This design was run with modified .lib files in place of the original ASAP7 PDK's. Gate delays, capacitances and power were changed (see the excerpt below), so these are not the results of the original ASAP7. The PDK's .lef, .gds and wire RC files are unchanged.

==> config.mk <==
export PLATFORM = asap7
export DESIGN_NAME = gost_sbox_bank
export DESIGN_NICKNAME = d
export VERILOG_FILES = /design/src/rtl/gost_sbox_bank.sv
export SDC_FILE = /design/constraint.sdc
export NUM_CORES = 1
export LEC_CHECK = 0
export BUFFER_PORTS_ARGS = -buffer_cell BUFx2_ASAP7_75t_R
export CAP_MARGIN = 30
export CELL_PAD_IN_SITES_DETAIL_PLACEMENT = 1
export CELL_PAD_IN_SITES_GLOBAL_PLACEMENT = 2
export CORE_MARGIN = 3
export CORE_UTILIZATION = 25
export CORNER = TC
export DETAILED_ROUTE_END_ITERATION = 10
export PLACE_DENSITY_LB_ADDON = 0.1
export SYNTH_ARGS = -nofsm -noshare
export SYNTH_HDL_FRONTEND = slang
export SYNTH_SLANG_ARGS = --single-unit
export TC_NLDM_LIB_FILES = /design/modified/asap7sc7p5t_AO_RVT_TT_nldm_211120.lib /design/modified/asap7sc7p5t_INVBUF_RVT_TT_nldm_220122.lib /design/modified/asap7sc7p5t_OA_RVT_TT_nldm_211120.lib /design/modified/asap7sc7p5t_SIMPLE_RVT_TT_nldm_211120.lib /design/modified/asap7sc7p5t_SEQ_RVT_TT_nldm_220123.lib
==> constraint.sdc <==
# times in ps, capacitances in fF
create_clock -name CLK -period 600 [get_ports CLK]
set_clock_uncertainty 15 [all_clocks]
set_input_delay 30 -clock CLK [delete_from_list [all_inputs] [get_ports CLK]]
set_output_delay 30 -clock CLK [all_outputs]
set_load 1 [all_outputs]
==> src/rtl/gost_sbox_bank.sv <==
// Bank of NBOX independent 2^AW x DW substitution tables for the GOST 28147-89 S-layer.
// The tables are loaded row by row over a valid/ready stream and read as one registered parallel lookup per cycle.
module gost_sbox_bank #(
    parameter int NBOX = 8,
    parameter int AW   = 4,
    parameter int DW   = 4
) (
    input  logic                 CLK,
    input  logic                 RSTN,
    input  logic                 LD_START,
    input  logic                 LD_VALID,
    output logic                 LD_READY,
    input  logic [NBOX*DW-1:0]   LD_DATA,
    output logic                 TBL_OK,
    input  logic                 SUB_VALID,
    input  logic [NBOX*DW-1:0]   SUB_IN,
    output logic                 SUB_VOUT,
    output logic [NBOX*DW-1:0]   SUB_OUT
);

    localparam int W     = NBOX * DW;
    localparam int DEPTH = 1 << AW;

    // Each lane nibble is used directly as the row address, so the widths must agree.
    if (AW != DW) begin : g_width_check
        $error("gost_sbox_bank: AW (%0d) must equal DW (%0d)", AW, DW);
    end

    typedef enum logic [1:0] {
        ST_EMPTY = 2'd0,
        ST_LOAD  = 2'd1,
        ST_READY = 2'd2
    } state_e;

    state_e          state_q;
    logic [AW-1:0]   ptr_q;
    logic [AW-1:0]   ptr_d;
    logic            tbl_ok_q;
    logic            sub_vout_q;
    logic [W-1:0]    sub_out_q;
    logic [W-1:0]    sub_out_d;
    logic            ld_ready_s;
    logic            beat_s;
    logic            sub_acc_s;

    // Table storage is deliberately not reset; TBL_OK qualifies its contents.
    logic [DW-1:0]   mem_q [NBOX][DEPTH];

    // Load handshake and lookup acceptance qualifiers.
    always_comb begin
        ld_ready_s = 1'b0;
        if ((state_q == ST_LOAD) && !LD_START) begin
            ld_ready_s = 1'b1;
        end else begin
            ld_ready_s = 1'b0;
        end
        beat_s    = ld_ready_s & LD_VALID;
        sub_acc_s = SUB_VALID & (state_q == ST_READY);
        ptr_d     = ptr_q + {{(AW-1){1'b0}}, 1'b1};
    end

    // Parallel read: lane i addresses box i with its own nibble of SUB_IN.
    always_comb begin
        sub_out_d = '0;
        for (int i = 0; i < NBOX; i++) begin
            sub_out_d[i*DW +: DW] = mem_q[i][SUB_IN[i*DW +: DW]];
        end
    end

    // Row write: one accepted beat fills row ptr of every box.
    always_ff @(posedge CLK) begin
        if (beat_s) begin
            for (int i = 0; i < NBOX; i++) begin
                mem_q[i][ptr_q] <= LD_DATA[i*DW +: DW];
            end
        end
    end

    // Load sequencer, table-valid flag and registered lookup output.
    always_ff @(posedge CLK or negedge RSTN) begin
        if (!RSTN) begin
            state_q    <= ST_EMPTY;
            ptr_q      <= '0;
            tbl_ok_q   <= 1'b0;
            sub_vout_q <= 1'b0;
            sub_out_q  <= '0;
        end else begin
            // A lookup in the LD_START cycle still sees the old table.
            sub_vout_q <= sub_acc_s;
            if (sub_acc_s) begin
                sub_out_q <= sub_out_d;
            end
            if (LD_START) begin
                state_q  <= ST_LOAD;
                ptr_q    <= '0;
                tbl_ok_q <= 1'b0;
            end else begin
                case (state_q)
                    ST_EMPTY: begin
                        tbl_ok_q <= 1'b0;
                    end
                    ST_LOAD: begin
                        if (beat_s) begin
                            ptr_q <= ptr_d;
                            if (ptr_q == {AW{1'b1}}) begin
                                state_q  <= ST_READY;
                                tbl_ok_q <= 1'b1;
                            end
                        end
                    end
                    ST_READY: begin
                        tbl_ok_q <= 1'b1;
                    end
                    default: begin
                        state_q  <= ST_EMPTY;
                        ptr_q    <= '0;
                        tbl_ok_q <= 1'b0;
                    end
                endcase
            end
        end
    end

    assign LD_READY = ld_ready_s;
    assign TBL_OK   = tbl_ok_q;
    assign SUB_VOUT = sub_vout_q;
    assign SUB_OUT  = sub_out_q;

endmodule

==> asap7_excerpts/config.mk <==
# Some lines of asap7/config.mk
# The design's config.mk overrides what is set with ?=.
export DONT_USE_CELLS          = *x1p*_ASAP7* *xp*_ASAP7*
export DONT_USE_CELLS          += SDF* ICG*
export IO_PLACER_H             ?= M4
export IO_PLACER_V             ?= M5
export MIN_ROUTING_LAYER       ?= M2
export MIN_CLK_ROUTING_LAYER   ?= M4
export MAX_ROUTING_LAYER       ?= M7
==> asap7_excerpts/tech.lef <==
# Some lines of asap7/lef/asap7_tech_1x_201209.lef
LAYER M2
  TYPE ROUTING ;
  DIRECTION HORIZONTAL ;
  WIDTH 0.018 ;
  PITCH 0.045 0.036 ;
END M2
LAYER M3
  TYPE ROUTING ;
  DIRECTION VERTICAL ;
  PITCH 0.036 ;
  WIDTH 0.018 ;
END M3
LAYER M4
  TYPE ROUTING ;
  DIRECTION HORIZONTAL ;
  PITCH 0.048 ;
  WIDTH 0.024 ;
END M4
LAYER M5
  TYPE ROUTING ;
  DIRECTION VERTICAL ;
  PITCH 0.048 ;
  WIDTH 0.024 ;
END M5
LAYER M6
  TYPE ROUTING ;
  DIRECTION HORIZONTAL ;
  PITCH 0.064 ;
  WIDTH 0.032 ;
END M6
LAYER M7
  TYPE ROUTING ;
  DIRECTION VERTICAL ;
  PITCH 0.064 ;
  WIDTH 0.032 ;
  TYPE ROUTING ;
  DIRECTION VERTICAL ;
END M7
# Some lines of asap7/lef/asap7sc7p5t_28_R_1x_220121a.lef
SITE asap7sc7p5t
  CLASS CORE ;
  SIZE 0.054 BY 0.270 ;
END asap7sc7p5t
==> asap7_excerpts/setRC.tcl <==
# Some lines of asap7/setRC.tcl
# Resistance in kohm and capacitance in fF, per um of wire. Final timing uses extracted values instead.
set_layer_rc -layer M2 -resistance 4.62311E-02 -capacitance 1.84542E-01
set_layer_rc -layer M3 -resistance 3.63251E-02 -capacitance 1.53955E-01
set_layer_rc -layer M4 -resistance 2.03083E-02 -capacitance 1.89434E-01
set_layer_rc -layer M5 -resistance 1.93005E-02 -capacitance 1.71593E-01
set_layer_rc -layer M6 -resistance 1.18619E-02 -capacitance 1.76146E-01
set_layer_rc -layer M7 -resistance 1.25311E-02 -capacitance 1.47030E-01
set_wire_rc -signal -resistance 3.23151E-02 -capacitance 1.73323E-01
set_wire_rc -clock -resistance 5.13971E-02 -capacitance 1.44549E-01
==> asap7_excerpts/modified/cells.lib <==
/* Modified .lib (not the original ASAP7 values) */
/* Excerpt of the modified library that the flow read. Cells: for some kinds of gate, the type with
   the most total area after synthesis. It also covers part of the worst setup path after layout.
   Some of that path's arcs have their delay table, with only the index points near the path's slews
   and loads. Of an arc's conditions, only those that set its delay on the path are kept. Further
   tables are examples, with their first few index points only. All files have the units and
   conditions of the first. Other cells, attributes and tables are omitted. */
/* /design/modified/asap7sc7p5t_AO_RVT_TT_nldm_211120.lib (modified) */
library (asap7sc7p5t_AO_RVT_TT_nldm_211120) {
  delay_model : table_lookup;
  capacitive_load_unit (1,ff);
  leakage_power_unit : "1pW";
  time_unit : "1ps";
  voltage_unit : "1V";
  nom_voltage : 0.7;
  lu_table_template (delay_template_7x7_x1) {
    variable_1 : input_net_transition;
    variable_2 : total_output_net_capacitance;
  }
  power_lut_template (power_template_7x7_x1) {
    variable_1 : input_transition_time;
    variable_2 : total_output_net_capacitance;
  }
  cell (AO21x1_ASAP7_75t_R) {
    area : 0.08748;
    leakage_power () {
      value : 179.573;
    }
    pin (Y) {
      direction : output;
      function : "(A1 * A2) + (B)";
      max_capacitance : 46.08;
      timing () {
        related_pin : "B";
        timing_sense : positive_unate;
        timing_type : combinational;
        when : "(!A1 * A2)";
        cell_fall (delay_template_7x7_x1) {
          index_1 ("20, 40");
          index_2 ("0.72, 1.44");
          values ( \
            "18.463, 20.7364", \
            "21.7063, 24.0563" \
          );
        }
      }
      internal_power () {
        related_pin : "B";
        when : "(!A1 * !A2)";
        rise_power (power_template_7x7_x1) {
          index_1 ("5, 10, 20");
          index_2 ("0.72, 1.44, 2.88");
          values ( \
            "0.0525574, 0.0546655, 0.0563914", \
            "0.0503942, 0.0523832, 0.0541726", \
            "0.0482747, 0.049951, 0.052209" \
          );
        }
      }
    }
    pin (A1) {
      direction : input;
      capacitance : 0.467061;
    }
    pin (A2) {
      direction : input;
      capacitance : 0.478817;
    }
    pin (B) {
      direction : input;
      capacitance : 0.479419;
    }
  }
}
/* /design/modified/asap7sc7p5t_INVBUF_RVT_TT_nldm_220122.lib (modified) */
library (asap7sc7p5t_INVBUF_RVT_TT_nldm_211120) {
  lu_table_template (delay_template_7x7_x1) {
    variable_1 : input_net_transition;
    variable_2 : total_output_net_capacitance;
  }
  cell (BUFx2_ASAP7_75t_R) {
    area : 0.0729;
    leakage_power () {
      value : 178.718;
    }
    pin (Y) {
      direction : output;
      function : "A";
      max_capacitance : 92.16;
    }
    pin (A) {
      direction : input;
      capacitance : 0.534279;
    }
  }
  cell (BUFx3_ASAP7_75t_R) {
    area : 0.08748;
    pin (Y) {
      direction : output;
      function : "A";
      max_capacitance : 92.16;
      timing () {
        related_pin : "A";
        timing_sense : positive_unate;
        timing_type : combinational;
        cell_rise (delay_template_7x7_x1) {
          index_1 ("10, 20");
          index_2 ("23.04, 46.08, 92.16");
          values ( \
            "30.5293, 50.3797, 90.0003", \
            "32.5834, 52.436, 92.0524" \
          );
        }
      }
    }
    pin (A) {
      direction : input;
      capacitance : 0.62959;
    }
  }
  cell (INVx1_ASAP7_75t_R) {
    area : 0.04374;
    leakage_power () {
      value : 63.4369;
    }
    pin (Y) {
      direction : output;
      function : "!A";
      max_capacitance : 46.08;
      timing () {
        related_pin : "A";
        timing_sense : negative_unate;
        timing_type : combinational;
        cell_rise (delay_template_7x7_x1) {
          index_1 ("5, 10");
          index_2 ("0.72, 1.44");
          values ( \
            "5.04222, 7.18411", \
            "6.35053, 8.47961" \
          );
        }
      }
    }
    pin (A) {
      direction : input;
      capacitance : 0.464946;
    }
  }
}
/* /design/modified/asap7sc7p5t_OA_RVT_TT_nldm_211120.lib (modified) */
library (asap7sc7p5t_OA_RVT_TT_nldm_211120) {
  lu_table_template (delay_template_7x7_x1) {
    variable_1 : input_net_transition;
    variable_2 : total_output_net_capacitance;
  }
  cell (OA211x2_ASAP7_75t_R) {
    area : 0.11664;
    leakage_power () {
      value : 158.446;
    }
    pin (Y) {
      direction : output;
      function : "(A1 * B * C) + (A2 * B * C)";
      max_capacitance : 92.16;
      timing () {
        related_pin : "A1";
        timing_sense : positive_unate;
        timing_type : combinational;
        cell_rise (delay_template_7x7_x1) {
          index_1 ("5, 10, 20");
          index_2 ("1.44, 2.88, 5.76");
          values ( \
            "16.411, 19.0227, 23.3833", \
            "17.29, 19.905, 24.2604", \
            "19.2207, 21.8263, 26.1688" \
          );
        }
      }
    }
    pin (A1) {
      direction : input;
      capacitance : 0.414878;
    }
    pin (A2) {
      direction : input;
      capacitance : 0.439372;
    }
    pin (B) {
      direction : input;
      capacitance : 0.33474;
    }
    pin (C) {
      direction : input;
      capacitance : 0.343786;
    }
  }
}
/* /design/modified/asap7sc7p5t_SIMPLE_RVT_TT_nldm_211120.lib (modified) */
library (asap7sc7p5t_SIMPLE_RVT_TT_nldm_211120) {
  lu_table_template (delay_template_7x7_x1) {
    variable_1 : input_net_transition;
    variable_2 : total_output_net_capacitance;
  }
  power_lut_template (power_template_7x7_x1) {
    variable_1 : input_transition_time;
    variable_2 : total_output_net_capacitance;
  }
  cell (AND2x2_ASAP7_75t_R) {
    area : 0.08748;
    pin (Y) {
      direction : output;
      function : "(A * B)";
      max_capacitance : 92.16;
      timing () {
        related_pin : "B";
        timing_sense : positive_unate;
        timing_type : combinational;
        cell_rise (delay_template_7x7_x1) {
          index_1 ("20, 40, 80, 160");
          index_2 ("23.04, 46.08, 92.16");
          values ( \
            "60.4231, 100.617, 180.866", \
            "65.017, 105.203, 185.466", \
            "71.2391, 111.456, 191.719", \
            "79.2796, 119.757, 199.977" \
          );
        }
      }
    }
    pin (A) {
      direction : input;
      capacitance : 0.483326;
    }
    pin (B) {
      direction : input;
      capacitance : 0.526322;
    }
  }
  cell (AND3x1_ASAP7_75t_R) {
    area : 0.08748;
    leakage_power () {
      value : 102.775;
    }
    pin (Y) {
      direction : output;
      function : "(A * B * C)";
      max_capacitance : 46.08;
    }
    pin (A) {
      direction : input;
      capacitance : 0.589755;
    }
    pin (B) {
      direction : input;
      capacitance : 0.553015;
    }
    pin (C) {
      direction : input;
      capacitance : 0.55229;
    }
  }
  cell (AND5x1_ASAP7_75t_R) {
    area : 0.11664;
    pin (Y) {
      direction : output;
      function : "(A * B * C * D * E)";
      max_capacitance : 368.64;
      timing () {
        related_pin : "E";
        timing_sense : positive_unate;
        timing_type : combinational;
        cell_rise (delay_template_7x7_x1) {
          index_1 ("20, 40, 80");
          index_2 ("5.76, 11.52");
          values ( \
            "55.6234, 76.3341", \
            "57.8698, 78.5968", \
            "61.4632, 82.2342" \
          );
        }
      }
    }
    pin (A) {
      direction : input;
      capacitance : 0.515454;
    }
    pin (B) {
      direction : input;
      capacitance : 0.467662;
    }
    pin (C) {
      direction : input;
      capacitance : 0.466734;
    }
    pin (D) {
      direction : input;
      capacitance : 0.468173;
    }
    pin (E) {
      direction : input;
      capacitance : 0.505024;
    }
  }
  cell (NAND2x1_ASAP7_75t_R) {
    area : 0.08748;
    leakage_power () {
      value : 163.312;
    }
    pin (Y) {
      direction : output;
      function : "(!A) + (!B)";
      max_capacitance : 46.08;
      timing () {
        related_pin : "A";
        timing_sense : negative_unate;
        timing_type : combinational;
        cell_rise (delay_template_7x7_x1) {
          index_1 ("5, 10");
          index_2 ("0.72, 1.44, 2.88");
          values ( \
            "7.8866, 10.1394, 14.5333", \
            "9.1903, 11.517, 15.8963" \
          );
        }
      }
    }
    pin (A) {
      direction : input;
      capacitance : 0.693128;
    }
    pin (B) {
      direction : input;
      capacitance : 0.693232;
    }
  }
  cell (NOR2x1_ASAP7_75t_R) {
    area : 0.08748;
    leakage_power () {
      value : 110.785;
    }
    pin (Y) {
      direction : output;
      function : "(!A * !B)";
      max_capacitance : 46.08;
      timing () {
        related_pin : "A";
        timing_sense : negative_unate;
        timing_type : combinational;
        cell_rise (delay_template_7x7_x1) {
          index_1 ("10, 20, 40");
          index_2 ("2.88, 5.76");
          values ( \
            "14.3171, 22.5282", \
            "16.3605, 24.5922", \
            "19.9662, 28.5464" \
          );
        }
      }
      timing () {
        related_pin : "B";
        timing_sense : negative_unate;
        timing_type : combinational;
        cell_fall (delay_template_7x7_x1) {
          index_1 ("160, 320");
          index_2 ("0.72, 1.44");
          values ( \
            "19.6919, 25.4415", \
            "26.547, 34.3715" \
          );
        }
      }
      internal_power () {
        related_pin : "B";
        rise_power (power_template_7x7_x1) {
          index_1 ("5, 10");
          index_2 ("0.72, 1.44, 2.88");
          values ( \
            "0.118602, 0.120927, 0.122597", \
            "0.114842, 0.118419, 0.119411" \
          );
        }
      }
    }
    pin (A) {
      direction : input;
      capacitance : 0.741006;
    }
    pin (B) {
      direction : input;
      capacitance : 0.752713;
    }
  }
  cell (OR4x1_ASAP7_75t_R) {
    area : 0.10206;
    leakage_power () {
      value : 157.224;
    }
    pin (Y) {
      direction : output;
      function : "(A) + (B) + (C) + (D)";
      max_capacitance : 46.08;
      timing () {
        related_pin : "A";
        timing_sense : positive_unate;
        timing_type : combinational;
        cell_rise (delay_template_7x7_x1) {
          index_1 ("5, 10, 20");
          index_2 ("0.72, 1.44, 2.88");
          values ( \
            "13.9014, 17.0591, 23.0568", \
            "15.6471, 18.7899, 24.7931", \
            "18.6495, 21.7941, 27.8052" \
          );
        }
      }
    }
    pin (A) {
      direction : input;
      capacitance : 0.548481;
    }
    pin (B) {
      direction : input;
      capacitance : 0.507707;
    }
    pin (C) {
      direction : input;
      capacitance : 0.503955;
    }
    pin (D) {
      direction : input;
      capacitance : 0.521853;
    }
  }
  cell (TIEHIx1_ASAP7_75t_R) {
    area : 0.04374;
    leakage_power () {
      value : 1.72736;
    }
    pin (H) {
      direction : output;
      function : "1";
    }
  }
  cell (XNOR2x2_ASAP7_75t_R) {
    area : 0.16038;
    leakage_power () {
      value : 257.825;
    }
    pin (Y) {
      direction : output;
      function : "(A * B) + (!A * !B)";
      max_capacitance : 92.16;
      timing () {
        related_pin : "A";
        timing_sense : positive_unate;
        timing_type : combinational;
        when : "B";
        cell_rise (delay_template_7x7_x1) {
          index_1 ("5, 10, 20");
          index_2 ("1.44, 2.88, 5.76");
          values ( \
            "17.6518, 20.6308, 25.7467", \
            "18.5825, 21.5612, 26.6781", \
            "20.3947, 23.3635, 28.4613" \
          );
        }
      }
    }
    pin (A) {
      direction : input;
      capacitance : 0.826757;
    }
    pin (B) {
      direction : input;
      capacitance : 0.799296;
    }
  }
}
/* /design/modified/asap7sc7p5t_SEQ_RVT_TT_nldm_220123.lib (modified) */
library (asap7sc7p5t_SEQ_RVT_TT_nldm_220123) {
  lu_table_template (delay_template_7x7) {
    variable_1 : input_net_transition;
    variable_2 : total_output_net_capacitance;
  }
  power_lut_template (passive_power_template_7x1) {
    variable_1 : input_transition_time;
  }
  cell (DFFASRHQNx1_ASAP7_75t_R) {
    area : 0.37908;
    pin (QN) {
      direction : output;
      function : "IQN";
      max_capacitance : 46.08;
      timing () {
        related_pin : "CLK";
        timing_sense : non_unate;
        timing_type : rising_edge;
        cell_fall (delay_template_7x7) {
          index_1 ("5, 10");
          index_2 ("0.72, 1.44, 2.88, 5.76");
          values ( \
            "35.0519, 38.9491, 45.0348, 54.0324", \
            "36.1986, 40.1048, 46.1934, 55.1909" \
          );
        }
      }
    }
    pin (CLK) {
      direction : input;
      capacitance : 0.393464;
    }
    pin (D) {
      direction : input;
      capacitance : 0.477427;
    }
    pin (RESETN) {
      direction : input;
      capacitance : 0.628821;
    }
    pin (SETN) {
      direction : input;
      capacitance : 0.917532;
    }
    ff (IQN,IQNN) {
      clear : "!SETN";
      clocked_on : "CLK";
      next_state : "!D";
      preset : "!RESETN";
    }
  }
  cell (DFFHQNx1_ASAP7_75t_R) {
    area : 0.2916;
    leakage_power () {
      value : 468.663;
    }
    pin (QN) {
      direction : output;
      function : "IQN";
      max_capacitance : 46.08;
    }
    pin (CLK) {
      direction : input;
      capacitance : 0.403526;
      internal_power () {
        when : "(!D * !QN)";
        fall_power (passive_power_template_7x1) {
          index_1 ("5, 10, 20");
          values ( \
            "0.355779, 0.353651, 0.349994" \
          );
        }
      }
    }
    pin (D) {
      direction : input;
      capacitance : 0.474999;
    }
    ff (IQN,IQNN) {
      clocked_on : "CLK";
      next_state : "!D";
    }
  }
}
# results with the modified .lib
### Word-level counts from Yosys, hierarchy flattened

Memories as Yosys holds them, arrays and structs flattened.
Index checks and enable logic that the tools add are counted.

| word-level totals | value |
|---|---|
| memory bits (writable) | 512 |
| register bits | 40 |
| output and inout port bits | 35 |
| memories | 1 |

| operators by class | value |
|---|---|
| add/subtract/negate cells | 1 |
| muxes and demuxes | 40 |
| order comparisons | 10 |
| eq/ne operators | 6 |
| reductions and logical operators | 8 |
| bitwise logic cells | 11 |

Memories:

| memory | depth | width | rd ports | clocked after Yosys merged registers in | wr ports | line | text |
|---|---|---|---|---|---|---|---|
| mem_q | 8 | 64 | 8 | 0 | 8 | 47 | `logic [DW-1:0] mem_q [NBOX][DEPTH];` |

Operators by type and width:

| operator | number |
|---|---|
| $bmux W4 S4 | 8 |
| $mux W4 | 19 |
| $mux W64 | 1 |
| $ge A5 B5 Y1 const B | 9 |
| $not A4 Y5 | 9 |
| $demux W4 S4 | 1 |
| $pmux W4 S2 | 1 |
| $mux W2 | 3 |
| $lt A5 B1 Y1 const B | 1 |
| $mux W1 | 5 |
| $add A4 B1 Y4 const B | 1 |
| $eq A4 B4 Y1 const B | 1 |
| $pmux W2 S2 | 1 |
| $reduce_and A2 Y1 | 2 |
| $ne A3 B2 Y1 const B | 1 |
| $ne A3 B3 Y1 const B | 1 |
| $reduce_and A3 Y1 | 1 |
| $and A1 B1 Y1 | 2 |
| $eq A2 B1 Y1 const B | 1 |
| $eq A2 B2 Y1 const B | 1 |
| $logic_and A1 B1 Y1 | 2 |
| $logic_not A2 Y1 | 1 |
| $ne A2 B1 Y1 const B | 1 |
| $pmux W1 S2 | 1 |
| other kinds (2) | 2 |

### Logic depth before layout (Yosys ltp)

| depth | value |
|---|---|
| depth after elaboration | 7 |
| gate-level depth with buffers | 9 |
| gate-level depth less buffers | 6 |

### Worst setup path before layout

OpenSTA, ideal clock, no wires.

| timing | value |
|---|---|
| path kind | reg-to-reg |
| start | register state_q[1] |
| end | register sub_out_q[12], in the netlist SUB_OUT[12] |
| cell stages (with the launch flop) | 7 |
| setup time | 4.6 ps |
| path slack | 383.2 ps |
| arrival | 197.2 ps |
| path through | DFFASRHQNx1 > OR3x1 > BUFx3 > OR3x1 > OR4x1 > OA211x2 > BUFx6f |

| on the way | value |
|---|---|
| longest elaborated chain between the ends | 2 |

RTL lines:

| element | line | text |
|---|---|---|
| from (decl) | 35 | `state_e state_q;` |
| from (signal assigned) | 82 | `state_q <= ST_EMPTY;` |
| from (signal assigned) | 94 | `state_q <= ST_LOAD;` |
| from (signal assigned) | 106 | `state_q <= ST_READY;` |
| $eq A2 B2 Y1 | 58 | `sub_acc_s = SUB_VALID & (state_q == ST_READY);` |
| $and A1 B1 Y1 | 58 |  |
| to (signal assigned) | 91 | `sub_out_q <= sub_out_d;` |
| to (decl) | 40 | `logic [W-1:0] sub_out_q;` |

No other way between the ends.
A chain may end at the register's enable or synchronous reset.

### Use of the excerpt's cells after synthesis

Instances and area:

| cell | number | area (um^2) |
|---|---|---|
| DFFHQNx1 | 512 | 149.299 |
| AO21x1 | 461 | 40.328 |
| NOR2x1 | 418 | 36.567 |
| NAND2x1 | 400 | 34.992 |
| OA211x2 | 132 | 15.396 |
| DFFASRHQNx1 | 40 | 15.163 |
| BUFx2 | 193 | 14.070 |
| INVx1 | 170 | 7.436 |
| OR4x1 | 54 | 5.511 |
| AND3x1 | 59 | 5.161 |
| AND2x2 | 46 | 4.024 |
| BUFx3 | 31 | 2.712 |
| AND5x1 | 4 | 0.467 |
| XNOR2x2 | 1 | 0.160 |
| TIEHIx1 | 1 | 0.044 |
| types not in the excerpt (15) | 245 | 28.402 |
| total | 2767 | 359.732 |

### Worst setup path after layout, arc by arc

Loads are pin plus wire capacitance. Wire resistance can move a delay away from a plain table lookup.

| start of the path | value |
|---|---|
| path kind | reg-to-reg |
| launch clock arrival | 59.6 ps |

Arcs:

| cell | arc | transitions | wire delay to the input (ps) | slew at the input (ps) | fanout | output load (fF) | arc delay (ps) |
|---|---|---|---|---|---|---|---|
| DFFASRHQNx1 | CLK->QN | rise->fall | 0.0 | 9.3 | 3 | 2.54 | 44.5 |
| NOR2x1 | A->Y | fall->rise | 0.1 | 24.3 | 5 | 3.19 | 17.9 |
| AND5x1 | E->Y | rise->rise | 0.4 | 24.7 | 1 | 1.11 | 39.4 |
| BUFx3 | A->Y | rise->rise | 0.1 | 17.5 | 30 | 27.34 | 27.9 |
| AND2x2 | B->Y | rise->rise | 13.7 | 73.5 | 64 | 52.05 | 110.2 |
| NOR2x1 | B->Y | rise->fall | 23.0 | 234.0 | 1 | 0.65 | 22.2 |
| AO21x1 | B->Y | fall->fall | 0.1 | 26.8 | 1 | 0.59 | 19.1 |

| end of the path | value |
|---|---|
| arrival | 378.3 ps |
| required time | 638.8 ps |
| path slack | 260.5 ps |

# results with the modified .lib
==> impl_metrics.env <==
export IMPL_status="complete, no violations"
export IMPL_cts_htree_levels=2
export IMPL_setup_tns_final_ps=0
export IMPL_vias_per_cell=7.48
export IMPL_syn_to_final_growth_pct=7.88
export IMPL_drive_gt1_share_pct=22.8
export IMPL_avgRoutedWirePerCell_um=3.15
export IMPL_yosysTopAreaCell="DFFHQNx1"
export IMPL_synth_cell_types=30
export IMPL_reg2reg_from="state_q[0]"
export IMPL_initialDrtViolationCount=412
export IMPL_detail_route_wirelength_um=10200
export IMPL_clock_fmax_mhz=2950
export IMPL_max_vdd_ir_drop_mv=2.33
export IMPL_endpoint_kind="flip-flop"
export IMPL_clkTransAtPathRegs_ps=9
export IMPL_coreArea_um2=1420
export IMPL_grt_use_total_pct=6.15
export IMPL_synth_area_leaders="DFFHQNx1, AO21x1, NOR2x1, NAND2x1, OA211x2"
export IMPL_seq_area_frac_synth_pct=45.7
export IMPL_cp_arrival_ps=378
export IMPL_synthTopCellsByCount="DFFHQNx1, AO21x1, NOR2x1"
export IMPL_dominantRegCellSynth="DFFHQNx1"
export IMPL_fp_dieW_um=43.9
export IMPL_cts_root_buf="BUFx8"
export IMPL_power_density_nw_per_um2=5220
export IMPL_critPathRequiredTime_ps=639
export IMPL_synthCells=2767
export IMPL_syn_cell_area_um2=360
export IMPL_top_usage_layer="M2"
export IMPL_p_leak_nw=552
export IMPL_startpoint="state_q[0]"
export IMPL_synth_area_per_cell_um2=0.130
export IMPL_die_area_um2=1930
export IMPL_synth_most_common_cell="DFFHQNx1"
export IMPL_critPathLaunchType="flip-flop"
export IMPL_cts_buffers=36
export IMPL_ios=104
export IMPL_initial_core_util_pct=25.3
export IMPL_holdCritPathClass="primary input to async pin"
export IMPL_critPathKind="flip-flop to flip-flop"
export IMPL_yosysTopAreaCellShare_pct=41.5
export IMPL_fp_row_count=139
export IMPL_clkLatencyLatePin_ps=63
export IMPL_maxSlewViolCount=0
export IMPL_vias=24300
export IMPL_drc=0
export IMPL_grt_pass1_wl_um=14700
export IMPL_insertedDiodeCount=0
export IMPL_groute_layer_m4_usage_pct=1.09
export IMPL_io_buffers=103
export IMPL_drv_cap=0
export IMPL_grt_max_degree=65
export IMPL_min_period_ps=340
export IMPL_power_mw=2.02
export IMPL_path_max_fanout=64
export IMPL_ys_ff_latch=552
export IMPL_use_m2_pct=14.7
export IMPL_antenna_left=0
export IMPL_yosysWarnings=1
export IMPL_use_m3_pct=12.6
export IMPL_hold_viol=0
export IMPL_grt_pass1_vias=22900
export IMPL_cts_tree="built"
export IMPL_dr_pass1_iters=4
export IMPL_gp_congestion=0.537
export IMPL_rsz0062_at_grt="false"
export IMPL_num_nets_final=2943
export IMPL_cts_resized=0
export IMPL_fin_crit_sh_pct=56.6
export IMPL_grt_overflow_total=0
export IMPL_dp_hpwl_um=6030
export IMPL_cts_sinks=552
export IMPL_relSlewSlack_pct=21.1
export IMPL_async_reset_ff_share_pct=7.25
export IMPL_die_h_um=43.9
export IMPL_setup_viol=0
export IMPL_cts_buffer_depth=3
export IMPL_tightest_slew_ps=252
power breakdown:
| group | total [mW] | switching (mW) | internal [mW] |
|---|---|---|---|
| Clock | 0.864 | 0.384 | 0.480 |
| Combinational | 0.313 | 0.170 | 0.143 |
| Sequential | 0.848 | 0.0584 | 0.789 |
| Total | 2.02 | 0.612 | 1.41 |
worst max-delay path, cell delays in order (launching register included):
cell and delay (ps):
DFFASRHQNx1 44, NOR2x1 18, AND5x1 39, BUFx3 28, AND2x2 110, NOR2x1 22
AO21x1 19
sequential cells by signal (all words and copies together) (netlist names):
| name | cells |
|---|---|
| mem_q | 512 |
| SUB_OUT | 32 |
| ptr_q | 4 |
| state_q | 2 |
| SUB_VOUT | 1 |
| TBL_OK | 1 |
through the flow:
step	hold slack, ps	cell area, um^2	setup WS (ps)	utilization, %	std cells
floorplan	0.821	361	383	-	2806
global placement	26.1	362	261	25.5	3039
detailed placement	26.1	362	262	25.5	3039
CTS	0.289	388	256	27.3	3247
global route	2.59	388	237	27.3	3247
finish	6.56	388	260	27.3	3247
routing by layer:
layer / wire length [um] / part of all wire, %
M7: 0 / 0
M6: 0 / 0
M5: 251 / 2.5
M4: 401 / 3.9
M3: 4890 / 48
M2: 4690 / 46
cells in the final DEF, fill, tap and decap left out, drive strengths merged:
cell	count
OAI21	18
CKINVDC	1
AO21	461
AND5	4
AO32	23
NOR2	418
AOI21	20
AO33	41
NAND2	400
BUF	315
OR5	6
INV	186
AND4	1
OR2	20
OR3	9
DFFHQN	512
AND3	59
AO222	10
OR4	54
AO221	1
OA21	73
TIEHI	40
AND2	54
XNOR2	1
DFFASRHQN	40
OA211	132
final cells by class:
type | instances | area (um^2)
fill | 7182 | 1030
multi-input combinational | 1805 | 170
sequential | 552 | 164
timing repair buffer | 262 | 19.3
clock buffer | 53 | 13.8
tap | 348 | 10.1
inverter | 177 | 7.84
tie | 40 | 1.75
clock inverter | 10 | 1.20
logic make-up after synthesis:
family	after synthesis	synth area share (%)
AOI/OAI and AO/OA	779	21.7
xor gates and xnor gates	1	0.0446
buffers and inverters	409	7.14
DFF	552	45.7
other	1	0.0122
and+or+nand+nor	1025	25.4
final timing paths:
check | depth (start not counted) | slack [ps] | endpoint
worst max-delay path | 6 | 260 | mem_q[0][151]
worst min-delay path | 4 | 7 | SUB_OUT[19]
worst max register to register | 6 | 260 | mem_q[0][151]
worst min register to register | 2 | 26 | mem_q[1][31]
max in group asynchronous | 5 | 500 | SUB_OUT[11]
min in group CLK | 5 | 7 | mem_q[1][71]
what timing repair did:
action,4_1_cts,5_1_grt
endpoints found under the setup margin,0,0
endpoints found under the hold margin,588,0
setup buffers,0,0
hold buffers,145,0
Power figures use the tool's default switching activity.
